--- src/rtl/cmd_pad_sequencer_if.sv ---
// Host-side command/response bundle between the command-control FSM and cmd_pad_sequencer.
interface cmd_pad_sequencer_if;
    logic         cmd_start;
    logic [5:0]   cmd_index;
    logic [31:0]  cmd_arg;
    logic [6:0]   cmd_crc_in;
    logic [1:0]   resp_type;
    logic         busy;
    logic         done;
    logic         timeout_err;
    logic         crc_err;
    logic [135:0] resp_data;

    modport master (
        output cmd_start, cmd_index, cmd_arg, cmd_crc_in, resp_type,
        input  busy, done, timeout_err, crc_err, resp_data
    );
    modport slave (
        input  cmd_start, cmd_index, cmd_arg, cmd_crc_in, resp_type,
        output busy, done, timeout_err, crc_err, resp_data
    );
endinterface

--- src/rtl/cmd_pad_sequencer.sv ---
// SD CMD-line pad sequencer: serializes a 48-bit command, turns the line, hunts the response
// start bit under a timeout and deserializes it. Optional CRC7 generate/check under CMD_CRC7_EN.
module cmd_pad_sequencer #(
    parameter int TIMEOUT_CYCLES = 64,
    parameter int TURN_CYCLES    = 2
) (
    input  logic               sd_clock,
    input  logic               reset,
    cmd_pad_sequencer_if.slave host,
    output logic               pad_dir,
    output logic               pad_enable,
    output logic               pad_data_in,
    input  logic               pad_data_out
);
    typedef enum logic [2:0] {S_IDLE, S_SEND, S_TURN, S_WAIT, S_RECV, S_DONE} state_t;

    localparam logic [15:0] TURN_LAST = 16'(TURN_CYCLES - 1);
    localparam logic [15:0] TMO_LAST  = 16'(TIMEOUT_CYCLES - 1);

    state_t       state, state_nxt;
    logic [47:0]  frame;
    logic [5:0]   bit_cnt;
    logic [15:0]  turn_cnt;
    logic [15:0]  tmo_cnt;
    logic [7:0]   rx_cnt;
    logic [1:0]   rtype_q;
    logic [135:0] resp_q;
    logic         tmo_q;
    logic [7:0]   rx_last;
    logic [135:0] resp_shift;
    logic [6:0]   crc_field;

    // Index of the final response bit: 136-bit for type 2, 48-bit otherwise (type 3 aliases 1).
    assign rx_last    = (rtype_q == 2'd2) ? 8'd135 : 8'd47;
    assign resp_shift = {resp_q[134:0], pad_data_out};

`ifdef CMD_CRC7_EN
    logic crc_q;
    logic crc_bad;

    function automatic logic [6:0] crc7_40(input logic [39:0] d);
        logic [6:0] c;
        logic       fb;
        c = 7'd0;
        for (int i = 39; i >= 0; i--) begin
            fb = d[i] ^ c[6];
            c  = {c[5:0], 1'b0} ^ (fb ? 7'h09 : 7'h00);
        end
        return c;
    endfunction

    assign crc_field = crc7_40({2'b01, host.cmd_index, host.cmd_arg});
    // Checked on the final shift so the completed 48-bit frame is visible in resp_shift.
    assign crc_bad   = (rtype_q != 2'd2) &&
                       (crc7_40(resp_shift[47:8]) != resp_shift[7:1]);
    assign host.crc_err = crc_q;
`else
    assign crc_field    = host.cmd_crc_in;
    assign host.crc_err = 1'b0;
`endif

    always_ff @(posedge sd_clock) begin
        if (reset) state <= S_IDLE;
        else       state <= state_nxt;
    end

    always_comb begin
        state_nxt = state;
        case (state)
            S_IDLE: if (host.cmd_start) state_nxt = S_SEND;
            S_SEND: if (bit_cnt == 6'd47) state_nxt = (rtype_q == 2'd0) ? S_DONE : S_TURN;
            S_TURN: if (turn_cnt == TURN_LAST) state_nxt = S_WAIT;
            // A start bit on the limit cycle takes priority over the timeout.
            S_WAIT: begin
                if (pad_data_out == 1'b0)     state_nxt = S_RECV;
                else if (tmo_cnt == TMO_LAST) state_nxt = S_DONE;
            end
            S_RECV: if (rx_cnt == rx_last) state_nxt = S_DONE;
            S_DONE: state_nxt = S_IDLE;
            default: state_nxt = S_IDLE;
        endcase
    end

    always_comb begin
        pad_enable  = 1'b0;
        pad_dir     = 1'b0;
        pad_data_in = 1'b1;
        case (state)
            S_SEND: begin
                pad_enable  = 1'b1;
                pad_dir     = 1'b1;
                pad_data_in = frame[47];
            end
            S_TURN, S_WAIT, S_RECV: pad_enable = 1'b1;
            default: ;
        endcase
    end

    assign host.busy        = (state != S_IDLE);
    assign host.done        = (state == S_DONE);
    assign host.timeout_err = tmo_q;
    assign host.resp_data   = resp_q;

    always_ff @(posedge sd_clock) begin
        if (reset) begin
            frame    <= '0;
            bit_cnt  <= '0;
            turn_cnt <= '0;
            tmo_cnt  <= '0;
            rx_cnt   <= '0;
            rtype_q  <= '0;
            resp_q   <= '0;
            tmo_q    <= 1'b0;
`ifdef CMD_CRC7_EN
            crc_q    <= 1'b0;
`endif
        end else begin
            case (state)
                S_IDLE: if (host.cmd_start) begin
                    frame    <= {2'b01, host.cmd_index, host.cmd_arg, crc_field, 1'b1};
                    rtype_q  <= host.resp_type;
                    bit_cnt  <= '0;
                    turn_cnt <= '0;
                    tmo_cnt  <= '0;
                    rx_cnt   <= '0;
                    resp_q   <= '0;
                    tmo_q    <= 1'b0;
`ifdef CMD_CRC7_EN
                    crc_q    <= 1'b0;
`endif
                end
                S_SEND: begin
                    frame   <= {frame[46:0], 1'b1};
                    bit_cnt <= (bit_cnt == 6'd47) ? 6'd0 : bit_cnt + 6'd1;
                end
                S_TURN: turn_cnt <= turn_cnt + 16'd1;
                S_WAIT: begin
                    if (pad_data_out == 1'b0) begin
                        resp_q <= resp_shift;
                        rx_cnt <= 8'd1;
                    end else begin
                        tmo_cnt <= tmo_cnt + 16'd1;
                        if (tmo_cnt == TMO_LAST) tmo_q <= 1'b1;
                    end
                end
                S_RECV: begin
                    resp_q <= resp_shift;
                    rx_cnt <= rx_cnt + 8'd1;
`ifdef CMD_CRC7_EN
                    if (rx_cnt == rx_last) crc_q <= crc_bad;
`endif
                end
                default: ;
            endcase
        end
    end
endmodule
--- src/flat_wrapper.sv ---
// flat-port wrapper written by rule: the top's interface ports become plain ports
module cmd_pad_sequencer_flat 
#(
    parameter int TIMEOUT_CYCLES = 64,
    parameter int TURN_CYCLES    = 2
)
  (sd_clock, reset, pad_dir, pad_enable, pad_data_in, pad_data_out, host_cmd_start, host_cmd_index, host_cmd_arg, host_cmd_crc_in, host_resp_type, host_busy, host_done, host_timeout_err, host_crc_err, host_resp_data);
  cmd_pad_sequencer_if host_i ();
  input  logic sd_clock;
  input  logic reset;
  output logic pad_dir;
  output logic pad_enable;
  output logic pad_data_in;
  input  logic pad_data_out;
  input wire logic [$bits(host_i.cmd_start)-1:0] host_cmd_start;
  input wire logic [$bits(host_i.cmd_index)-1:0] host_cmd_index;
  input wire logic [$bits(host_i.cmd_arg)-1:0] host_cmd_arg;
  input wire logic [$bits(host_i.cmd_crc_in)-1:0] host_cmd_crc_in;
  input wire logic [$bits(host_i.resp_type)-1:0] host_resp_type;
  output wire logic [$bits(host_i.busy)-1:0] host_busy;
  output wire logic [$bits(host_i.done)-1:0] host_done;
  output wire logic [$bits(host_i.timeout_err)-1:0] host_timeout_err;
  output wire logic [$bits(host_i.crc_err)-1:0] host_crc_err;
  output wire logic [$bits(host_i.resp_data)-1:0] host_resp_data;
  assign host_i.cmd_start = host_cmd_start;
  assign host_i.cmd_index = host_cmd_index;
  assign host_i.cmd_arg = host_cmd_arg;
  assign host_i.cmd_crc_in = host_cmd_crc_in;
  assign host_i.resp_type = host_resp_type;
  assign host_busy = host_i.busy;
  assign host_done = host_i.done;
  assign host_timeout_err = host_i.timeout_err;
  assign host_crc_err = host_i.crc_err;
  assign host_resp_data = host_i.resp_data;
  cmd_pad_sequencer #(.TIMEOUT_CYCLES(TIMEOUT_CYCLES), .TURN_CYCLES(TURN_CYCLES)) u_core (.sd_clock(sd_clock), .reset(reset), .host(host_i), .pad_dir(pad_dir), .pad_enable(pad_enable), .pad_data_in(pad_data_in), .pad_data_out(pad_data_out));
endmodule
--- config.mk ---
export PLATFORM = ihp-sg13g2
export DESIGN_NAME = cmd_pad_sequencer_flat
export DESIGN_NICKNAME = d
export VERILOG_FILES = /design/src/rtl/cmd_pad_sequencer_if.sv /design/src/rtl/cmd_pad_sequencer.sv /design/src/flat_wrapper.sv
export SDC_FILE = /design/constraint.sdc
export NUM_CORES = 1
export LEC_CHECK = 0
export BUFFER_PORTS_ARGS = -buffer_cell sg13g2_buf_1
export CORE_UTILIZATION = 57
export CTS_BUF_LIST = sg13g2_buf_8
export DETAILED_ROUTE_END_ITERATION = 16
export PLACE_DENSITY = 0.82
export REMOVE_ABC_BUFFERS = 1
export SYNTH_ARGS = -nofsm -noshare
export SYNTH_HDL_FRONTEND = slang
export SYNTH_SLANG_ARGS = --single-unit
--- constraint.sdc ---
create_clock -name sd_clock -period 3.5 [get_ports sd_clock]
set_input_delay 0.525 -clock sd_clock [delete_from_list [all_inputs] [get_ports sd_clock]]
set_output_delay 0.525 -clock sd_clock [all_outputs]
set_load 0.02 [all_outputs]
==> summary.txt, run 1 <==
Run status: complete, no violations
Critical-path maximum fanout: 8
Worst setup EP type: flop
FF+latch area: 0.0116 mm2
Avg Cell Area, Syn: 16.4 um2
Die Ht: 225 um
GRT Util Overall: 10.2%
GR Util Metal2: 26.9%
Drt wl/cell: 22.5 um
Post-synthesis sequential element count: 236
DPL Wire Length: 31,000 um
Dpl cell area: 0.0235 mm2
Commonest non-fill, non-tap cell in the layout: buf_1
CP Launch Type: flop
Final wirelength: 39,200 um
Synth Instances: 1,253
Min Clock Period, post-route: 2.12 ns
Critical-path cell list: buf_1 > nor2b_1 > nand2_1 > o21ai_1 > buf_2 > buf_1 > buf_1 > buf_1 > nand3_1 > a21oi_1
Share of post-route cells with drive strength above 1: 3.04%
Ant diodes: 0
Die area: 0.0506 mm2
Initial core utilization: 58.5%
Final core utilization: 69.8%
Hold Fails Final Rpt: 0
# Taps: 0
Ys Warns: 1
Clk slew on worst S/H paths: 0.03 ns
Die W: 225 um
Total grt overflow: 0
Port bufs: 192
Max-Cap Viols: 0
Worst min path class: reg2reg
Largest net degree at the start of global routing: 9
Pleak: 766 nW
Vias in the first global route: 9,753
Crit Path Class: reg2reg
First-pass GRT wire length: 63,000 um
RSZ-0062 raised after global routing: false
Ys flop type: dfrbpq_1
WP data required: 3.64 ns
Hold Buf Count CTS: 0
Max-fanout violation count: 0
Clock sinks: 236
Most frequent cells in the layout: buf_1, nand2_1, a21oi_1, dfrbpq_1, tiehi
Power per cell area: 287 mW/mm2
ANT nets after route: 0
Final Cell Area: 0.0245 mm2
Area grow syn2layout: 19.3%
Clock buffer depth: 3
Worst EP arrival: 2.27 ns
Drt pass-1 iters: 5
Gpl congestion: 0.526
Vias per Instance: 5.55
Clock Skew: 0.00883 ns
Max Slew Vio Count: 0
CTS Buf Count: 39
Register area share after synthesis: 56.3%
# setup viols final: 0
# DRC: 0
Slew margin rel.: 84.5%
Area of the multi-input gates: 0.00775 mm2
Row Count: 49
Resize count post-CTS: 0
Mapped Area: 0.0206 mm2
Core footprint: 0.0351 mm2
Top Ports: 194
CP most frequent cell: buf_1
Worst path slowest cell: o21ai_1
Worst vdd ir: 0.00956 V
Metal4 Usage GRT: 0.0863%
Yosys cell types: 35
Fmax: 0.471 GHz
Filler cells: 1,671
Via Count: 9,682
Worst-Skew Late Latency: 0.28 ns
Final nets: 1,796
Initial antenna violation count: 0
# H-tree levels: 3
Actual slew at the worst max-slew pin: 0.389 ns
Global route hottest layer: Metal2
Setup Buffers After CTS: 0
GR Util Metal3: 15.1%
Initial drt markers: 482
CTS tree: built
Tcrit/Tclk final: 60.7%
Worst path max stage delay: 0.35 ns
Clock root buffer master: buf_8
-- metal layers --
metal | part of all wire [%] | wire [um]
Metal5 | 0.010 | 4
Metal3 | 42 | 16500
Metal2 | 55 | 21700
Metal4 | 2.6 | 1010
-- synthesized netlist by cell type (11+ instances only) --
master / instances / area share (%)
dfrbpq_1: 236 / 56
xor2_1: 16 / 1.1
nand2_1: 253 / 8.9
nor2_1: 99 / 3.5
nor3_1: 14 / 0.62
nand3_1: 151 / 6.7
a21oi_1: 249 / 11
inv_1: 14 / 0.37
nand2b_1: 11 / 0.49
buf_2: 51 / 2.3
buf_1: 50 / 1.8
-- critical path: cells and delay by family (launching register included) --
kind	cells	cell delay [ns]
AO/OA/AOI/OAI	2	0.45
buffers and inverters	5	0.91
flip-flops	1	0.23
AND/OR/NAND/NOR	3	0.40
-- through the flow --
step	setup slack (ns)	std cells	total power (W)	hold WS, ns	setup TNS, ns
6_report	1.38	1746	0.00704	0.290	0
5_1_grt	1.18	1746	0.00735	0.314	0
3_5_place_dp	1.40	1704	0.00551	0.288	0
4_1_cts	1.39	1746	0.00704	0.299	0
3_3_place_gp	1.46	1704	0.00547	0.281	0
2_1_floorplan	-0.761	1372	0.00487	0.264	-106.87
-- flip-flops by register name (all words and copies together) (netlist names) --
signal                   cells
u_core.bit_cnt               6
u_core.frame                48
u_core.host.resp_data      136
u_core.host.timeout_err      1
u_core.rtype_q               2
u_core.rx_cnt                8
u_core.state                 3
u_core.tmo_cnt              16
u_core.turn_cnt             16
-- path summary, 6_finish.rpt --
| kind | start | to | slack [ns] | cells after the start |
|---|---|---|---|---|
| max | u_core.state[2] | u_core.host.resp_data[74] | 1.38 | 10 |
| min | u_core.host.timeout_err | u_core.host.timeout_err | 0.29 | 2 |
| max reg2reg | u_core.state[2] | u_core.host.resp_data[74] | 1.38 | 10 |
| min reg2reg | u_core.host.timeout_err | u_core.host.timeout_err | 0.29 | 2 |
-- layout make-up --
cell class	count	area share, %
Inverter	15	0.355
Timing Repair Buffer	332	9.84
Sequential cell	236	47.2
Multi-Input combinational cell	884	31.6
Clock buffer	41	3.95
Tie cell	237	7.02
Clock inverter	1	0.0444
-- power breakdown --
group          internal [W]  total [W]  switching (W)
Sequential          0.00388    0.00395      0.0000714
Clock              0.000866    0.00154       0.000669
Combinational      0.000412    0.00155        0.00114
-- cells by family (layout without fill, tap and decap cells) --
kind of cell | count (synthesis) | in the layout | share of synthesized area, %
muxes | 3 | 3 | 0.265
other | 2 | 237 | 0.0706
AOI/OAI and AO/OA | 275 | 275 | 12.4
and+or+nand+nor | 582 | 582 | 23.4
xor gates and xnor gates | 24 | 24 | 1.70
DFF | 236 | 236 | 56.3
buffers and inverters | 131 | 389 | 5.94
(Power assumes the default switching activity.)
==> inputs of run 2 (changes only) <==
clock period = 2.2 ns   (was 3.5 ns; I/O delays follow)
==> run 2 against run 1 <==
Global-route usage down 0.066 points. Sequential power up 59%. Design area up 0.60%. Worst hold slack worse by 0.041 ns. First-iteration DRC count up 1.2%. Clock skew down 0.0017 ns. Power up 60%. Via count down 0.37%. Critical endpoint is now u_core.host.resp_data[71].
==> summary.txt, run 2 (synthesis results as in run 1) <==
Run status: complete, no violations
Gpl congestion: 0.524
Share of post-route cells with drive strength above 1: 3.17%
Drt pass-1 iters: 4
Commonest non-fill, non-tap cell in the layout: buf_1
Port bufs: 192
Hold Fails Final Rpt: 0
Setup crit start: u_core.state[1]
Filler cells: 1,745
Largest net degree at the start of global routing: 9
Pleak: 742 nW
Clock root buffer master: buf_8
Final wirelength: 39,100 um
Vias per Instance: 5.47
Min Clock Period, post-route: 1.93 ns
Initial antenna violation count: 0
CTS tree: built
Top Ports: 194
Via Count: 9,646
# DRC: 0
Drt wl/cell: 22.2 um
Initial core utilization: 58.5%
# setup viols final: 0
ANT nets after route: 0
Die area: 0.0506 mm2
Vias in the first global route: 9,754
Final nets: 1,813
# H-tree levels: 3
Max-fanout violation count: 0
Most frequent cells in the layout: buf_1, nand2_1, a21oi_1, dfrbpq_1, tiehi
Final Cell Area: 0.0247 mm2
CP Launch Type: flop
Worst r2r path cells: 7
Die Ht: 225 um
Slew margin rel.: 76.7%
Clock sinks: 236
First-pass GRT wire length: 62,600 um
FF+latch area: 0.0116 mm2
RR Startpoint: u_core.state[1]
Flip-flop count of the largest register after layout: 136
Placed Instances: 1,721
DP Worst Slack: 0.344 ns
Total grt overflow: 0
Fmax: 0.519 GHz
Ant diodes: 0
Worst min path class: in2reg
DPL Wire Length: 31,000 um
CTS Buf Count: 39
CP endpoint: u_core.host.resp_data[71]
Power per cell area: 457 mW/mm2
R2r endpoint: u_core.host.resp_data[71]
Actual slew at the worst max-slew pin: 0.584 ns
Core footprint: 0.0351 mm2
Resize count post-CTS: 0
Critical-path maximum fanout: 8
Max-Cap Viols: 0
Worst vdd ir: 0.0115 V
GRT Util Overall: 10.1%
Worst EP arrival: 2.06 ns
Clk slew on worst S/H paths: 0.03 ns
# Taps: 0
Worst setup EP type: flop
WP data required: 2.33 ns
Row Count: 49
Area of the multi-input gates: 0.00775 mm2
Tcrit/Tclk final: 87.6%
Flop2flop setup slack: 0.27 ns
Dpl cell area: 0.0237 mm2
Hold Buf Count CTS: 0
Fin worst setup slack: 0.272 ns
Max Slew Vio Count: 0
Clock buffer depth: 3
Fin cells: 1,764
RSZ-0062 raised after global routing: false
Crit Path Class: reg2reg
Die W: 225 um
Clock Skew: 0.00711 ns
Worst-Skew Late Latency: 0.27 ns
Initial drt markers: 488
Setup Buffers After CTS: 0
Area grow syn2layout: 20.0%
## run 2: stage by stage
stage | utilization [%] | hold slack [ns] | power (W) | TNS [ns]
finish | 70.2 | 0.249 | 0.0113 | 0
global placement | 67.4 | 0.278 | 0.00875 | 0
global route | 70.2 | 0.238 | 0.0118 | 0
detailed placement | 67.4 | 0.283 | 0.00881 | 0
floorplan | - | 0.264 | 0.00764 | -290.60
CTS | 70.2 | 0.227 | 0.0113 | 0
## run 2: layer usage
layer	up-vias	track usage [%]	wire length, um
Metal5	-	0	0
Metal4	0	0.190	998
Metal3	169	14.8	16300
Metal2	4277	26.9	21900
Metal1	5200	-	-
## run 2: layout make-up
cell class	count	share of cell area (%)
Sequential cell	236	46.9
Multi-Input combinational cell	884	31.4
Timing Repair Buffer	349	10.3
Tie cell	237	6.98
Clock buffer	42	4.02
Inverter	15	0.353
Clock inverter	1	0.0221
## run 2: worst min path at each step
stage / from / end / cells past startpoint
floorplan: u_core.frame[0] / u_core.frame[0] / 2
finish: host_resp_type[0] / u_core.rtype_q[0] / 3
CTS: host_resp_type[0] / u_core.rtype_q[0] / 3
global placement: u_core.frame[46] / u_core.frame[47] / 2
global route: host_resp_type[0] / u_core.rtype_q[0] / 3
detailed placement: u_core.frame[46] / u_core.frame[47] / 2
## run 2: worst max-delay path, cell delays in order, from the launching register on
cell and delay [ns]:
dfrbpq_1 0.26, nor2b_1 0.19, nand2_1 0.12, o21ai_1 0.49, buf_1 0.27, buf_1 0.21, nand3_1 0.13, a21oi_1 0.12
## run 2: power breakdown
part | internal (W) | total [W] | switching, W
combinational | 0.000695 | 0.00250 | 0.00181
clock | 0.00141 | 0.00247 | 0.00106
sequential | 0.00617 | 0.00628 | 0.000107
total | 0.00828 | 0.0113 | 0.00298
==> inputs of run 3 (changes only) <==
CORE_UTILIZATION = 30   (was 57)
CTS_BUF_LIST = default   (was sg13g2_buf_8)
PLACE_DENSITY = default   (was 0.82)
==> run 3 against run 2 <==
Design area rose by 3.3%. Setup slack improved by 0.21 ns. Wire length rose by 11%. Sequential share of layout area fell by 1.5 points. First-iteration DRC count fell by 0.61%. Largest power group unchanged.
==> summary.txt, run 3 (synthesis results as in run 1) <==
Run status: complete, no violations
Die Ht: 297 um
Hold Buf Count CTS: 0
First-pass GRT wire length: 68,700 um
Fin cells: 1,766
Area grow syn2layout: 24.0%
Flop2flop setup slack: 0.48 ns
Min Clock Period, post-route: 1.72 ns
Clock sinks: 236
Slew margin rel.: 85.7%
Max-Cap Viols: 0
Top Ports: 194
Worst path max stage delay: 0.24 ns
Worst path slowest cell: dfrbpq_1
Most frequent cells in the layout: buf_1, nand2_1, a21oi_1, dfrbpq_1, tiehi
CP most frequent cell: buf_1
Port bufs: 192
# setup viols final: 0
Critical-path cell list: buf_1 > nor2b_1 > nand2_1 > o21ai_1 > buf_8 > buf_2 > buf_1 > buf_1 > nand3_1 > a21oi_1
GRT Util Overall: 6.47%
Clk slew on worst S/H paths: 0.03 ns
Fmax: 0.582 GHz
Global route hottest layer: Metal2
Share of post-route cells with drive strength above 1: 4.19%
Max-fanout violation count: 0
Final wirelength: 43,600 um
Initial core utilization: 30.6%
Pleak: 2700 nW
ANT nets after route: 0
RSZ-0062 raised after global routing: false
Hold EP: u_core.rtype_q[1]
Final nets: 1,816
GR Util Metal3: 9.96%
Initial antenna violation count: 0
Max Slew Vio Count: 0
# Taps: 0
Worst hold start: host_resp_type[1]
Worst vdd ir: 0.00615 V
GR Util Metal2: 16.6%
Worst r2r path cells: 10
Actual slew at the worst max-slew pin: 0.358 ns
Core footprint: 0.0671 mm2
Vias per Instance: 5.48
Resize count post-CTS: 0
Top Family by Delay on Critical Path: buffers and inverters
Row Count: 68
Clock root buffer master: buf_8
CTS tree: built
Final core utilization: 38.0%
Ant diodes: 0
Worst min path class: in2reg
Crit Path Class: reg2reg
Metal4 Usage GRT: 0%
Worst-Skew Late Latency: 0.29 ns
Filler cells: 4,274
Die W: 297 um
CP Launch Type: flop
Flip-flop count of the largest register after layout: 136
Total grt overflow: 0
Gpl congestion: 0.520
R2r endpoint: u_core.host.resp_data[88]
Worst setup EP type: flop
Tcrit/Tclk final: 78.1%
RR Startpoint: u_core.state[2]
Placed Instances: 1,724
CTS Buf Count: 39
# DRC: 0
Power per cell area: 499 mW/mm2
Initial drt markers: 485
Critical-path maximum fanout: 8
Hold Fails Final Rpt: 0
Hold WS: 0.243 ns
Via Count: 9,674
Die area: 0.0881 mm2
Commonest non-fill, non-tap cell in the layout: buf_1
Hold Crit Depth: 3
Setup Buffers After CTS: 0
Worst EP arrival: 1.88 ns
Largest net degree at the start of global routing: 9
DPL Wire Length: 34,400 um
Number of buffers and inverters on the critical path: 5
WP data required: 2.36 ns
Drt wl/cell: 24.7 um
Drt pass-1 iters: 5
Clock Skew: 0.00490 ns
Overall power: 0.0127 W
Vias in the first global route: 10,100
Clock buffer depth: 3
# H-tree levels: 3
run 3: worst max-delay path by stage:
| stage | start | end | slack, ns | depth (start not counted) |
|---|---|---|---|---|
| after floorplan | u_core.state[1] | u_core.host.resp_data[100] | -2.04 | 5 |
| after global placement | u_core.state[2] | u_core.host.resp_data[61] | 0.57 | 10 |
| after detailed placement | u_core.state[2] | u_core.host.resp_data[114] | 0.50 | 10 |
| after CTS | u_core.state[2] | u_core.host.resp_data[114] | 0.48 | 10 |
| after global routing | u_core.state[0] | u_core.frame[24] | 0.31 | 9 |
| final | u_core.state[2] | u_core.host.resp_data[88] | 0.48 | 10 |
run 3: where the power goes:
part           internal [W]  total [W]  switching (W)
Clock               0.00241    0.00371        0.00129
Combinational      0.000831    0.00271        0.00188
Sequential          0.00619    0.00630       0.000115
Total               0.00943     0.0127        0.00329
run 3: stage by stage:
step	cell area [um2]	TNS, ns	setup slack (ns)
floorplan	21100	-290.60	-2.04
global placement	23800	0	0.571
detailed placement	23800	0	0.503
CTS	25500	0	0.482
global route	25500	0	0.312
finish	25500	0	0.481
run 3: metal layers:
layer,vias up,wire (um)
Metal5,-,7
Metal4,2,735
Metal3,151,18500
Metal2,4295,24400
Metal1,5226,-
run 3: final cells by class:
cell class	count	area, um2	share of cell area [%]
Inverter	15	87.1	0.342
Timing Repair Buffer	352	2690	10.5
Tie cell	237	1720	6.75
Clock inverter	1	10.9	0.0427
Clock buffer	41	1660	6.53
Multi-Input combinational cell	884	7750	30.4
Sequential cell	236	11600	45.4
run 3: tightest hold or removal path: cells and delay by family:
| kind | cells | cell delay (ns) |
|---|---|---|
| compound gates | 1 | 0.06 |
| buf+inv | 1 | 0.05 |
| simple gates | 1 | 0.05 |
